`src/rtl/ddfs_pkg.sv`:
```
// Shared types and constants for the DDFS envelope/sample-rate controller.
package ddfs_pkg;

  typedef enum logic [2:0] {
    IDLE    = 3'd0,
    ATTACK  = 3'd1,
    DECAY   = 3'd2,
    SUSTAIN = 3'd3,
    RELEASE = 3'd4
  } adsr_state_t;

  localparam logic [15:0] ENV_ONE = 16'h4000;

endpackage

```
`src/rtl/ddfs_adsr_if.sv`:
```
// Control/status bundle between the note registers and the envelope controller.
interface ddfs_adsr_if
  import ddfs_pkg::*;
#(
  parameter int DIV_WIDTH = 16
);
  logic                 gate;
  logic [DIV_WIDTH-1:0] sample_div;
  logic                 fifo_full;
  logic [15:0]          attack_step;
  logic [15:0]          decay_step;
  logic [15:0]          sustain_lvl;
  logic [15:0]          release_step;
  logic                 en;
  logic [15:0]          env;
  adsr_state_t          state;
  logic                 busy;
  logic                 note_done;

  modport master (
    output gate, sample_div, fifo_full, attack_step, decay_step, sustain_lvl, release_step,
    input  en, env, state, busy, note_done
  );

  modport slave (
    input  gate, sample_div, fifo_full, attack_step, decay_step, sustain_lvl, release_step,
    output en, env, state, busy, note_done
  );
endinterface

```
`src/rtl/ddfs_adsr_sample_tick.sv`:
```
// Sample-rate divider: one registered en pulse every sample_div+1 clocks,
// stalled (never dropped) while the downstream FIFO is full.
module sample_tick #(
  parameter int DIV_WIDTH = 16
) (
  input  logic                 clk,
  input  logic                 reset_n,
  input  logic [DIV_WIDTH-1:0] sample_div,
  input  logic                 fifo_full,
  output logic                 en
);

  logic [DIV_WIDTH-1:0] cnt;

  // >= rather than == so a lowered sample_div can never strand cnt above it
  always_ff @(posedge clk or negedge reset_n) begin
    if (!reset_n) begin
      cnt <= '0;
      en  <= 1'b0;
    end else if (cnt >= sample_div) begin
      if (!fifo_full) begin
        cnt <= '0;
        en  <= 1'b1;
      end else begin
        en  <= 1'b0;
      end
    end else begin
      cnt <= cnt + 1'b1;
      en  <= 1'b0;
    end
  end

endmodule

```
`src/rtl/ddfs_adsr.sv`:
```
// ADSR envelope FSM and sample tick generator driving the ddfs en/env inputs.
// state   | meaning
// IDLE    | no note, env held at 0
// ATTACK  | env rising by attack_step per tick up to ENV_ONE
// DECAY   | env falling by decay_step per tick down to sustain level
// SUSTAIN | env follows the (clamped) sustain level
// RELEASE | env falling by release_step per tick down to 0
module ddfs_adsr
  import ddfs_pkg::*;
#(
  parameter int          DIV_WIDTH = 16,
  parameter logic [15:0] ENV_ONE   = 16'h4000
) (
  input logic         clk,
  input logic         reset_n,
  ddfs_adsr_if.slave  bus
);

  logic        tick;
  adsr_state_t state_q;
  logic [15:0] env_q;
  logic        busy_q;
  logic        done_q;

  logic [15:0] sus;
  logic [16:0] att_sum;
  logic [16:0] dec_diff;
  logic [16:0] rel_diff;
  logic [15:0] att_val;
  logic [15:0] dec_val;
  logic [15:0] rel_val;

  sample_tick #(.DIV_WIDTH(DIV_WIDTH)) u_tick (
    .clk        (clk),
    .reset_n    (reset_n),
    .sample_div (bus.sample_div),
    .fifo_full  (bus.fifo_full),
    .en         (tick)
  );

  // Saturating 17-bit arithmetic; a set bit 16 on a difference means it went negative
  always_comb begin
    sus      = (bus.sustain_lvl > ENV_ONE) ? ENV_ONE : bus.sustain_lvl;
    att_sum  = {1'b0, env_q} + {1'b0, bus.attack_step};
    dec_diff = {1'b0, env_q} - {1'b0, bus.decay_step};
    rel_diff = {1'b0, env_q} - {1'b0, bus.release_step};
    att_val  = (att_sum > {1'b0, ENV_ONE}) ? ENV_ONE : att_sum[15:0];
    dec_val  = (dec_diff[16] || (dec_diff[15:0] < sus)) ? sus : dec_diff[15:0];
    rel_val  = rel_diff[16] ? 16'h0000 : rel_diff[15:0];
  end

  always_ff @(posedge clk or negedge reset_n) begin
    if (!reset_n) begin
      state_q <= IDLE;
      env_q   <= '0;
      busy_q  <= 1'b0;
      done_q  <= 1'b0;
    end else begin
      adsr_state_t nxt;
      nxt    = state_q;
      done_q <= 1'b0;

      if (tick) begin
        unique case (state_q)
          ATTACK: begin
            env_q <= att_val;
            if (att_val == ENV_ONE) nxt = DECAY;
          end
          DECAY: begin
            env_q <= dec_val;
            if (dec_val == sus) nxt = SUSTAIN;
          end
          SUSTAIN: env_q <= sus;
          RELEASE: begin
            env_q <= rel_val;
            if (rel_val == 16'h0000) begin
              nxt    = IDLE;
              done_q <= !bus.gate;
            end
          end
          default: env_q <= '0;
        endcase
      end

      // Gate edges override any level-driven move made above
      unique case (state_q)
        IDLE:                    if (bus.gate)  nxt = ATTACK;
        ATTACK, DECAY, SUSTAIN:  if (!bus.gate) nxt = RELEASE;
        RELEASE:                 if (bus.gate)  nxt = ATTACK;
        default:                 nxt = IDLE;
      endcase

      state_q <= nxt;
      busy_q  <= (nxt != IDLE);
    end
  end

  assign bus.en        = tick;
  assign bus.env       = env_q;
  assign bus.state     = state_q;
  assign bus.busy      = busy_q;
  assign bus.note_done = done_q;

endmodule
```
`src/flat_wrapper.sv`:
```
// flat-port wrapper written by rule: the top's interface ports become plain ports
module ddfs_adsr_flat import ddfs_pkg::*;
#(
  parameter int          DIV_WIDTH = 16,
  parameter logic [15:0] ENV_ONE   = 16'h4000
)
  (clk, reset_n, bus_gate, bus_sample_div, bus_fifo_full, bus_attack_step, bus_decay_step, bus_sustain_lvl, bus_release_step, bus_en, bus_env, bus_state, bus_busy, bus_note_done);
  ddfs_adsr_if #(.DIV_WIDTH(DIV_WIDTH)) bus_i ();
  input logic clk;
  input logic reset_n;
  input wire logic [$bits(bus_i.gate)-1:0] bus_gate;
  input wire logic [$bits(bus_i.sample_div)-1:0] bus_sample_div;
  input wire logic [$bits(bus_i.fifo_full)-1:0] bus_fifo_full;
  input wire logic [$bits(bus_i.attack_step)-1:0] bus_attack_step;
  input wire logic [$bits(bus_i.decay_step)-1:0] bus_decay_step;
  input wire logic [$bits(bus_i.sustain_lvl)-1:0] bus_sustain_lvl;
  input wire logic [$bits(bus_i.release_step)-1:0] bus_release_step;
  output wire logic [$bits(bus_i.en)-1:0] bus_en;
  output wire logic [$bits(bus_i.env)-1:0] bus_env;
  output wire logic [$bits(bus_i.state)-1:0] bus_state;
  output wire logic [$bits(bus_i.busy)-1:0] bus_busy;
  output wire logic [$bits(bus_i.note_done)-1:0] bus_note_done;
  assign bus_i.gate = bus_gate;
  assign bus_i.sample_div = bus_sample_div;
  assign bus_i.fifo_full = bus_fifo_full;
  assign bus_i.attack_step = bus_attack_step;
  assign bus_i.decay_step = bus_decay_step;
  assign bus_i.sustain_lvl = bus_sustain_lvl;
  assign bus_i.release_step = bus_release_step;
  assign bus_en = bus_i.en;
  assign bus_env = bus_i.env;
  assign bus_state = bus_i.state;
  assign bus_busy = bus_i.busy;
  assign bus_note_done = bus_i.note_done;
  ddfs_adsr #(.DIV_WIDTH(DIV_WIDTH), .ENV_ONE(ENV_ONE)) u_core (.clk(clk), .reset_n(reset_n), .bus(bus_i));
endmodule
```
`config.mk`:
```
export PLATFORM = ihp-sg13g2
export DESIGN_NAME = ddfs_adsr_flat
export DESIGN_NICKNAME = d
export VERILOG_FILES = /design/src/rtl/ddfs_pkg.sv /design/src/rtl/ddfs_adsr_if.sv /design/src/rtl/ddfs_adsr_sample_tick.sv /design/src/rtl/ddfs_adsr.sv /design/src/flat_wrapper.sv
export SDC_FILE = /design/constraint.sdc
export NUM_CORES = 1
export LEC_CHECK = 0
export CAP_MARGIN = 10
export CORE_MARGIN = 20
export CORE_UTILIZATION = 26
export DETAILED_ROUTE_END_ITERATION = 8
export DONT_BUFFER_PORTS = 1
export PLACE_DENSITY = 0.47
export SYNTH_ARGS = -nofsm -noshare
export SYNTH_HDL_FRONTEND = slang
export SYNTH_SLANG_ARGS = --single-unit
```
`constraint.sdc`:
```
create_clock -name clk -period 3.4 [get_ports clk]
set_input_delay 0.68 -clock clk [delete_from_list [all_inputs] [get_ports clk]]
set_output_delay 0.68 -clock clk [all_outputs]
set_load 0.01 [all_outputs]
```
==> results of run 1 <==
[Yosys cell counts, drive strengths merged]
cell type,instances,area [µm²]
or3,12,152
xor2,25,363
a22oi,24,260
a21oi,98,927
nor4,22,261
a221oi,33,479
and2,41,372
nor2,92,679
and3,10,127
dfrbpq,38,1860
nand3b,5,63.5
o21ai,96,871
inv,56,305
or4,5,72.6
a21o,31,396
nor2b,36,341
nand3,39,354
nor3,24,232
nand4,14,152
buf,77,864
xnor2,55,798
or2,9,81.6
nand2b,69,631
mux2,17,310
nand2,94,682
and4,4,58.1
dlygate4sd2,1,14.5
[sequential cells by signal (all words and copies together) (netlist names)]
signal	flops
u_core.bus.env	16
u_core.u_tick.cnt	16
u_core.bus.state	3
u_core.bus.busy	1
u_core.bus.note_done	1
u_core.u_tick.en	1
[logic make-up (layout without fill, tap and decap cells)]
kind of cell           count (synthesis)  after routing  synth area share, %
AND/OR/NAND/NOR                      476            476                 36.4
AO/OA/AOI/OAI                        282            282                 25.0
buffers and inverters                134            113                 10.1
XOR/XNOR                              80             80                 9.92
flip-flops                            38             38                 15.9
multiplexers                          17             17                 2.65
[how the worst max path moves through the flow]
stage                     depth (start not counted)  slack [ns]                        endpoint
after CTS                                        15        0.27   u_core.bus.env[0]$_DFFE_PN0P_
after global placement                           15        0.08   u_core.bus.env[0]$_DFFE_PN0P_
after global routing                             15        0.05   u_core.bus.env[0]$_DFFE_PN0P_
final                                            15        0.23  u_core.bus.env[10]$_DFFE_PN0P_
after detailed placement                         15        0.09   u_core.bus.env[0]$_DFFE_PN0P_
after floorplan                                  20        0.54   u_core.bus.env[6]$_DFFE_PN0P_
[metal layers]
metal   up-vias  wire (µm)  share of wire [%]  track usage, %
Metal4        2        879                2.6               0
Metal2     3241      16400                 48            15.7
Metal5        -         24              0.071               0
Metal1     3528          -                  -               -
Metal3      158      16600                 49            12.2
[power groups by stage]
stage	logic, mW	clock network (mW)	registers [mW]
5_1_grt	2.93	0.373	1.03
6_report	2.64	0.344	0.998
3_5_place_dp	2.62	0	1.01
2_1_floorplan	2.24	0	0.930
3_3_place_gp	2.63	0	1.01
4_1_cts	2.63	0.352	1.00
[layout by cell type (no fill, tap or decap), drive strengths merged]
cell type and n:
dfrbpq 38, or2 9, nand2b 69, or3 12, nand3 39, o21ai 96
nor4 22, xor2 25, mux2 17, nor2 92, nand4 14, nand3b 5
xnor2 55, nor2b 36, and2 41, or4 5, a22oi 24, buf 55
and3 10, nor3 24, and4 4, a21oi 98, a221oi 33, inv 58
a21o 31, nand2 94
[critical path, delay by kind of cell]
kind / cells / cell delay, ns
simple gates: 6 / 1.15
compound gates: 6 / 0.90
mux: 2 / 0.34
buf+inv: 1 / 0.16
[per-stage QoR]
| stage | utilization, % | setup WS (ns) | cells | hold slack, ns | cell area [µm²] |
|---|---|---|---|---|---|
| after global routing | 25.9 | 0.0478 | 1006 | 0.340 | 11400 |
| after floorplan | - | 0.539 | 1027 | 0.284 | 11700 |
| after CTS | 25.9 | 0.273 | 1006 | 0.319 | 11400 |
| after global placement | 25.4 | 0.0784 | 995 | 0.309 | 11200 |
| after detailed placement | 25.4 | 0.0895 | 995 | 0.311 | 11200 |
| final | 25.9 | 0.231 | 1006 | 0.314 | 11400 |
[area by class of cell]
class                           count  share of cell area [%]
Clock inverter                      2                  0.0955
Sequential cell                    38                    16.3
Inverter                           56                    2.67
Multi-Input combinational cell    855                    76.0
Clock buffer                        9                    1.86
Timing Repair Buffer               46                    2.99
==> results.md, run 1 <==
* WHS Endpoint: u_core.u_tick.cnt[14]$_DFFE_PN0P_
* Sequential Power Share at 25.0%
* Setup_tns at 0 ns
* Yosys warnings at 2
* Clock slew seen by the registers of the worst setup and hold paths at 0.03 ns
* Worst reg2reg startpoint: u_core.bus.env[5]$_DFFE_PN0P_
* Post-layout nets at 1,090
* Reg2reg end: u_core.bus.env[10]$_DFFE_PN0P_
* Max Cap Viol at 0
* Slew Limit Fails at 0
* Largest net degree at the start of global routing at 39
* Actual slew at the worst max-slew pin at 0.471 ns
* Clock Latency Late Sink at 0.18 ns
* Crit path launch type: input port
* Routed WL at 33,900 µm
* Leakage at 2060 nW
* Type of destination of the critical path: flip-flop
* Setup repair after global routing missed its margin: false
* Switching share of power at 47.0%
* Multi-input combinational cell area at 8670 µm²
* Post-CTS Setup Inserts at 0
* Hold-critical path depth at 1
* CTS tree: built
* Cells along the critical path: nor2b_1, nor2_1, nand4_1, a21oi_2, nor3_2, mux2_2, nand4_1, or4_1, a21o_1, a21o_2, buf_1, mux2_1, o21ai_1, o21ai_1, a21oi_1
* Core Area at 44,000 µm²
* WS Path Type: in2reg
* Synthesized flop and latch total at 38
* Hold Path Class: reg2reg
* DRC Markers at 0
* Avg Cell Area, Syn at 11.4 µm²
* R2r worst-path depth at 16
* Die area at 63,600 µm²
* Total power at 3.99 mW
* DRT iter0 DRCs at 318
* Diode count at 0
* Vias in the first global route at 6,860
* Number of fill cells at 3,137
* Clk pwr share at 8.6%
* Logic pwr share at 66.3%
* Pwr per Cell Area at 350 nW/µm²
* Worst hold start: u_core.u_tick.cnt[14]$_DFFE_PN0P_
* Final GP Congestion at 0.536
* Period minus WS final at 3.17 ns
* Vias per inst at 6.89
* Slew HR at 81.2%
* Worst path max stage delay at 0.28 ns
* Int Pwr at 2.11 mW
* Die Span Y at 252 µm
* Antenna violations before repair at 0
* Synth Cell Area at 11,700 µm²
* Syn_nets at 1,111
* Die Wd at 252 µm
* Hold bufs inserted after CTS at 0
* Reg2Reg Setup Slack at 0.34 ns
* Hold Fails Final Rpt at 0
* Crit-path slowest cell: nor2_1
* Syn Inst Count at 1,027
* GRT Resource Usage Total at 6.90%
* Post-DRT Antenna Nets at 0
* Placed wire-length estimate at 28,700 µm
* Total number of vias at 6,929
* Status: completed
* Max-fanout violation count at 0
* Synth-to-layout area growth at -2.68%
* Sink Count at 38
* Fmax achieved at 316 MHz
* Netlist cell types at 39
* Sequential Area at 1860 µm²
* Tapcell count at 0
* Share of cells above drive strength 1 at 3.38%
* Site Rows at 55
* GR Overflow Total at 0
* Sw Pwr at 1.87 mW
* CTS H-tree lvls at 3
* First-pass GRT wire length at 49,900 µm
* Number of buffers created by CTS at 9
* Initial DRT Pass Iterations at 4
* Arr. time, crit path at 3.22 ns
* CTS root buf: buf_8
* IO Port Bufs at 0
* CP required at 3.45 ns
* Critical path startpoint: bus_decay_step[12]
* Layout Skew at 0.00727 ns
* Cts repair resizes at 0
* Final Setup Violations at 0
* Register area share after synthesis at 15.9%
* Clock Path Buffers at 2
* Initial Util at 26.6%
* DR WL/cell at 33.7 µm
* Max IR drop VDD at 2.60 mV
* IO Count at 106
* Final Cycle Share at 93.2%
* CP max FO at 7
No activity file was read; power rests on OpenSTA's default activity.
==> run 2, diff against run 1 <==
--- a/config.mk
+++ b/config.mk
@@ -5,12 +5,14 @@
 export SDC_FILE = /design/constraint.sdc
 export NUM_CORES = 1
 export LEC_CHECK = 0
+export ABC_AREA = 1
 export CAP_MARGIN = 10
 export CORE_MARGIN = 20
 export CORE_UTILIZATION = 26
 export DETAILED_ROUTE_END_ITERATION = 8
 export DONT_BUFFER_PORTS = 1
-export PLACE_DENSITY = 0.47
+export PLACE_DENSITY = 0.48
+export REMOVE_ABC_BUFFERS = 1
 export SYNTH_ARGS = -nofsm -noshare
 export SYNTH_HDL_FRONTEND = slang
 export SYNTH_SLANG_ARGS = --single-unit
==> results.md, run 2 <==
* Synthesized flop and latch total at 38 (unchanged)
* Final Cycle Share at 84.9% (-8.3 points)
* R2r worst-path depth at 19 (+3)
* IO Port Bufs at 0 (unchanged)
* Share of cells above drive strength 1 at 5.56% (+2.2 points)
* CTS tree: built
* DRC Markers at 0 (unchanged)
* Fmax achieved at 346 MHz (+9.8%)
* Sink Count at 38 (unchanged)
* Number of buffers created by CTS at 9 (unchanged)
* Worst reg2reg startpoint: u_core.bus.env[0]$_DFFE_PN0P_
* Status: completed
* Final Setup Violations at 0 (unchanged)
* Site Rows at 48 (-13%)
* Synth area leader: dfrbpq_1
* Final GP Congestion at 0.527 (-1.7%)
* CP required at 3.46 ns (about the same)
* Core Area at 34,000 µm² (-23%)
* Pwr per Cell Area at 371 nW/µm² (+6.1%)
* Worst hold start: u_core.u_tick.cnt[0]$_DFFE_PN0P_
* Synth-to-layout area growth at 0.317%
* Slew HR at 74.9% (-6.3 points)
* WS Path Type: in2reg
* Commonest non-fill, non-tap cell in the layout: nand2_1
* Avg Cell Area, Syn at 10.2 µm² (-10%)
* Most frequent cells after synthesis: nand2_1, inv_1, nand3_1, nor2_1, a21oi_1
* Synth top area share at 20.4% (+4.5 points)
* Final setup margin at 0.513 ns (+0.282 ns)
* Sw Pwr at 1.61 mW (-14%)
* Vias in the first global route at 5,295 (-23%)
* Slew Limit Fails at 0 (unchanged)
* Worst path max stage delay at 0.18 ns (-0.10 ns)
* Setup repair after global routing missed its margin: false
* Switching share of power at 47.2% (+0.21 points)
* Hold-critical path depth at 1 (unchanged)
* Reg2Reg Setup Slack at 0.58 ns (+0.24 ns)
* Place WS at 0.255 ns (+0.165 ns)
* Total number of vias at 5,303 (-23%)
* Logic pwr share at 59.3% (-7.0 points)
* Synth Cell Area at 9150 µm² (-22%)
* DR WL/cell at 26.7 µm (-21%)
* Syn Inst Count at 895 (-13%)
* Hold_ws at 0.307 ns (-0.00671 ns)
* Post-layout nets at 984 (-9.7%)
* DRT iter0 DRCs at 210 (-34%)
* IO Count at 106 (unchanged)
* Primary FF master, synth: dfrbpq_1
* CTS H-tree lvls at 3 (unchanged)
* Ranking of synthesized cells by area: dfrbpq_1, nand2_1, nand3_1, inv_1, nor2_1
* Yosys warnings at 2 (unchanged)
* Crit-path slowest cell: buf_1
* Placed wire-length estimate at 20,600 µm (-28%)
* Max-fanout violation count at 0 (unchanged)
* Crit path launch type: input port
* Antenna violations before repair at 0 (unchanged)
* Total power at 3.40 mW (-15%)
* Netlist cell types at 33 (-15%)
* Vias per inst at 5.89 (-14%)
* Max Cap Viol at 0 (unchanged)
* Hold Path Class: reg2reg
* Register area share after synthesis at 20.4% (+4.5 points)
* Initial Util at 26.9% (+0.32 points)
* Actual slew at the worst max-slew pin at 0.629 ns (+0.158 ns)
* Hold Fails Final Rpt at 0 (unchanged)
* Clock Latency Late Sink at 0.18 ns (about the same)
* Arr. time, crit path at 2.94 ns (-0.28 ns)
* Die area at 51,800 µm² (-19%)
* Post-CTS Setup Inserts at 0 (unchanged)
* Initial DRT Pass Iterations at 4 (unchanged)
* Setup_tns at 0 ns (unchanged)
* CTS root buf: buf_8
* Crit path top cell by count: nand2_1
* Most used standard cell by instance count after synthesis: nand2_1
* Tapcell count at 0 (unchanged)
* GR Overflow Total at 0 (unchanged)
* Clk pwr share at 10.0% (+1.4 points)
* Reg2reg end: u_core.bus.env[3]$_DFFE_PN0P_
* Clock Path Buffers at 2 (unchanged)
* Routed WL at 24,000 µm (-29%)
* Int Pwr at 1.80 mW (-15%)
* Cts repair resizes at 0 (unchanged)
* Die Wd at 228 µm (-9.8%)
* Sequential Power Share at 30.8% (+5.8 points)
* Leakage at 1560 nW (-24%)
* Clock slew seen by the registers of the worst setup and hold paths at 0.03 ns (about the same)
* First-pass GRT wire length at 35,700 µm (-28%)
* Core Util, Final at 27.0% (+1.1 points)
* Type of destination of the critical path: flip-flop
* WHS Endpoint: u_core.u_tick.cnt[0]$_DFFE_PN0P_
* GRT Resource Usage Total at 6.14% (-0.76 points)
* Post-DRT Antenna Nets at 0 (unchanged)
* Hold bufs inserted after CTS at 0 (unchanged)
* Max IR drop VDD at 7.66 mV (+190%)
* Die Span Y at 228 µm (-9.8%)
* Diode count at 0 (unchanged)
* Period minus WS final at 2.89 ns (-0.282 ns)
* Commonest non-fill, non-tap cells in the layout: nand2_1, inv_1, nor2_1, nand3_1, a21oi_1
* Largest net degree at the start of global routing at 39 (unchanged)
* CP max FO at 8 (+1)
* Layout Skew at 0.00706 ns (-0.000209 ns)
==> run 2: through the flow <==
| stage | instances | cell area (µm²) |
|---|---|---|
| after floorplan | 867 | 8780 |
| after detailed placement | 889 | 8950 |
| after CTS | 900 | 9180 |
| final | 900 | 9180 |
| after global placement | 889 | 8950 |
| after global routing | 900 | 9180 |
==> run 2: metal layers <==
metal	routed length, µm	GRT usage (%)	vias up	share of wire, %
Metal5	5	0	-	0.021
Metal1	-	-	2884	-
Metal3	11500	10.7	64	48
Metal2	12100	14.2	2353	50
Metal4	432	0.0852	2	1.8
==> run 2: worst max path at each step <==
| stage | endpoint | slack, ns | from | cells past startpoint |
|---|---|---|---|---|
| CTS | u_core.bus.env[1]$_DFFE_PN0P_ | 0.45 | bus_attack_step[0] | 22 |
| floorplan | u_core.bus.env[10]$_DFFE_PN0P_ | 0.76 | bus_decay_step[3] | 25 |
| detailed placement | u_core.bus.env[4]$_DFFE_PN0P_ | 0.25 | bus_attack_step[0] | 22 |
| finish | u_core.bus.busy$_DFF_PN0_ | 0.51 | bus_release_step[0] | 26 |
| global placement | u_core.bus.env[1]$_DFFE_PN0P_ | 0.25 | bus_attack_step[0] | 19 |
| global route | u_core.bus.env[2]$_DFFE_PN0P_ | 0.13 | u_core.bus.env[0]$_DFFE_PN0P_ | 22 |
==> run 2: final cells by class <==
cell class | instances | area [µm²]
flip-flops and latches | 38 | 1860
multi-input cells | 684 | 6090
inverters | 145 | 831
repair buffers | 22 | 169
clock inverters | 2 | 10.9
clock buffers | 9 | 212
fillers | 2456 | 24800
==> run 2: power groups by stage <==
| stage | Combinational, mW | Clock, mW | Sequential [mW] |
|---|---|---|---|
| floorplan | 1.54 | 0 | 1.01 |
| global placement | 2.02 | 0 | 1.06 |
| detailed placement | 2.02 | 0 | 1.06 |
| CTS | 2.03 | 0.354 | 1.06 |
| global route | 2.30 | 0.373 | 1.08 |
| finish | 2.02 | 0.340 | 1.05 |
==> run 2: cell families (layout without fill, tap and decap cells) <==
kind of cell | after synthesis | after routing | share of synthesized area [%]
buffers and inverters | 173 | 178 | 13.1
and+or+nand+nor | 499 | 499 | 44.7
xor gates and xnor gates | 40 | 40 | 6.35
AOI/OAI and AO/OA | 145 | 145 | 15.5
DFF | 38 | 38 | 20.4
==> run 2: critical path, delay by kind of cell <==
| family | cells | cell delay [ns] |
|---|---|---|
| simple gates | 21 | 1.68 |
| compound gates | 4 | 0.41 |
| buf+inv | 1 | 0.18 |
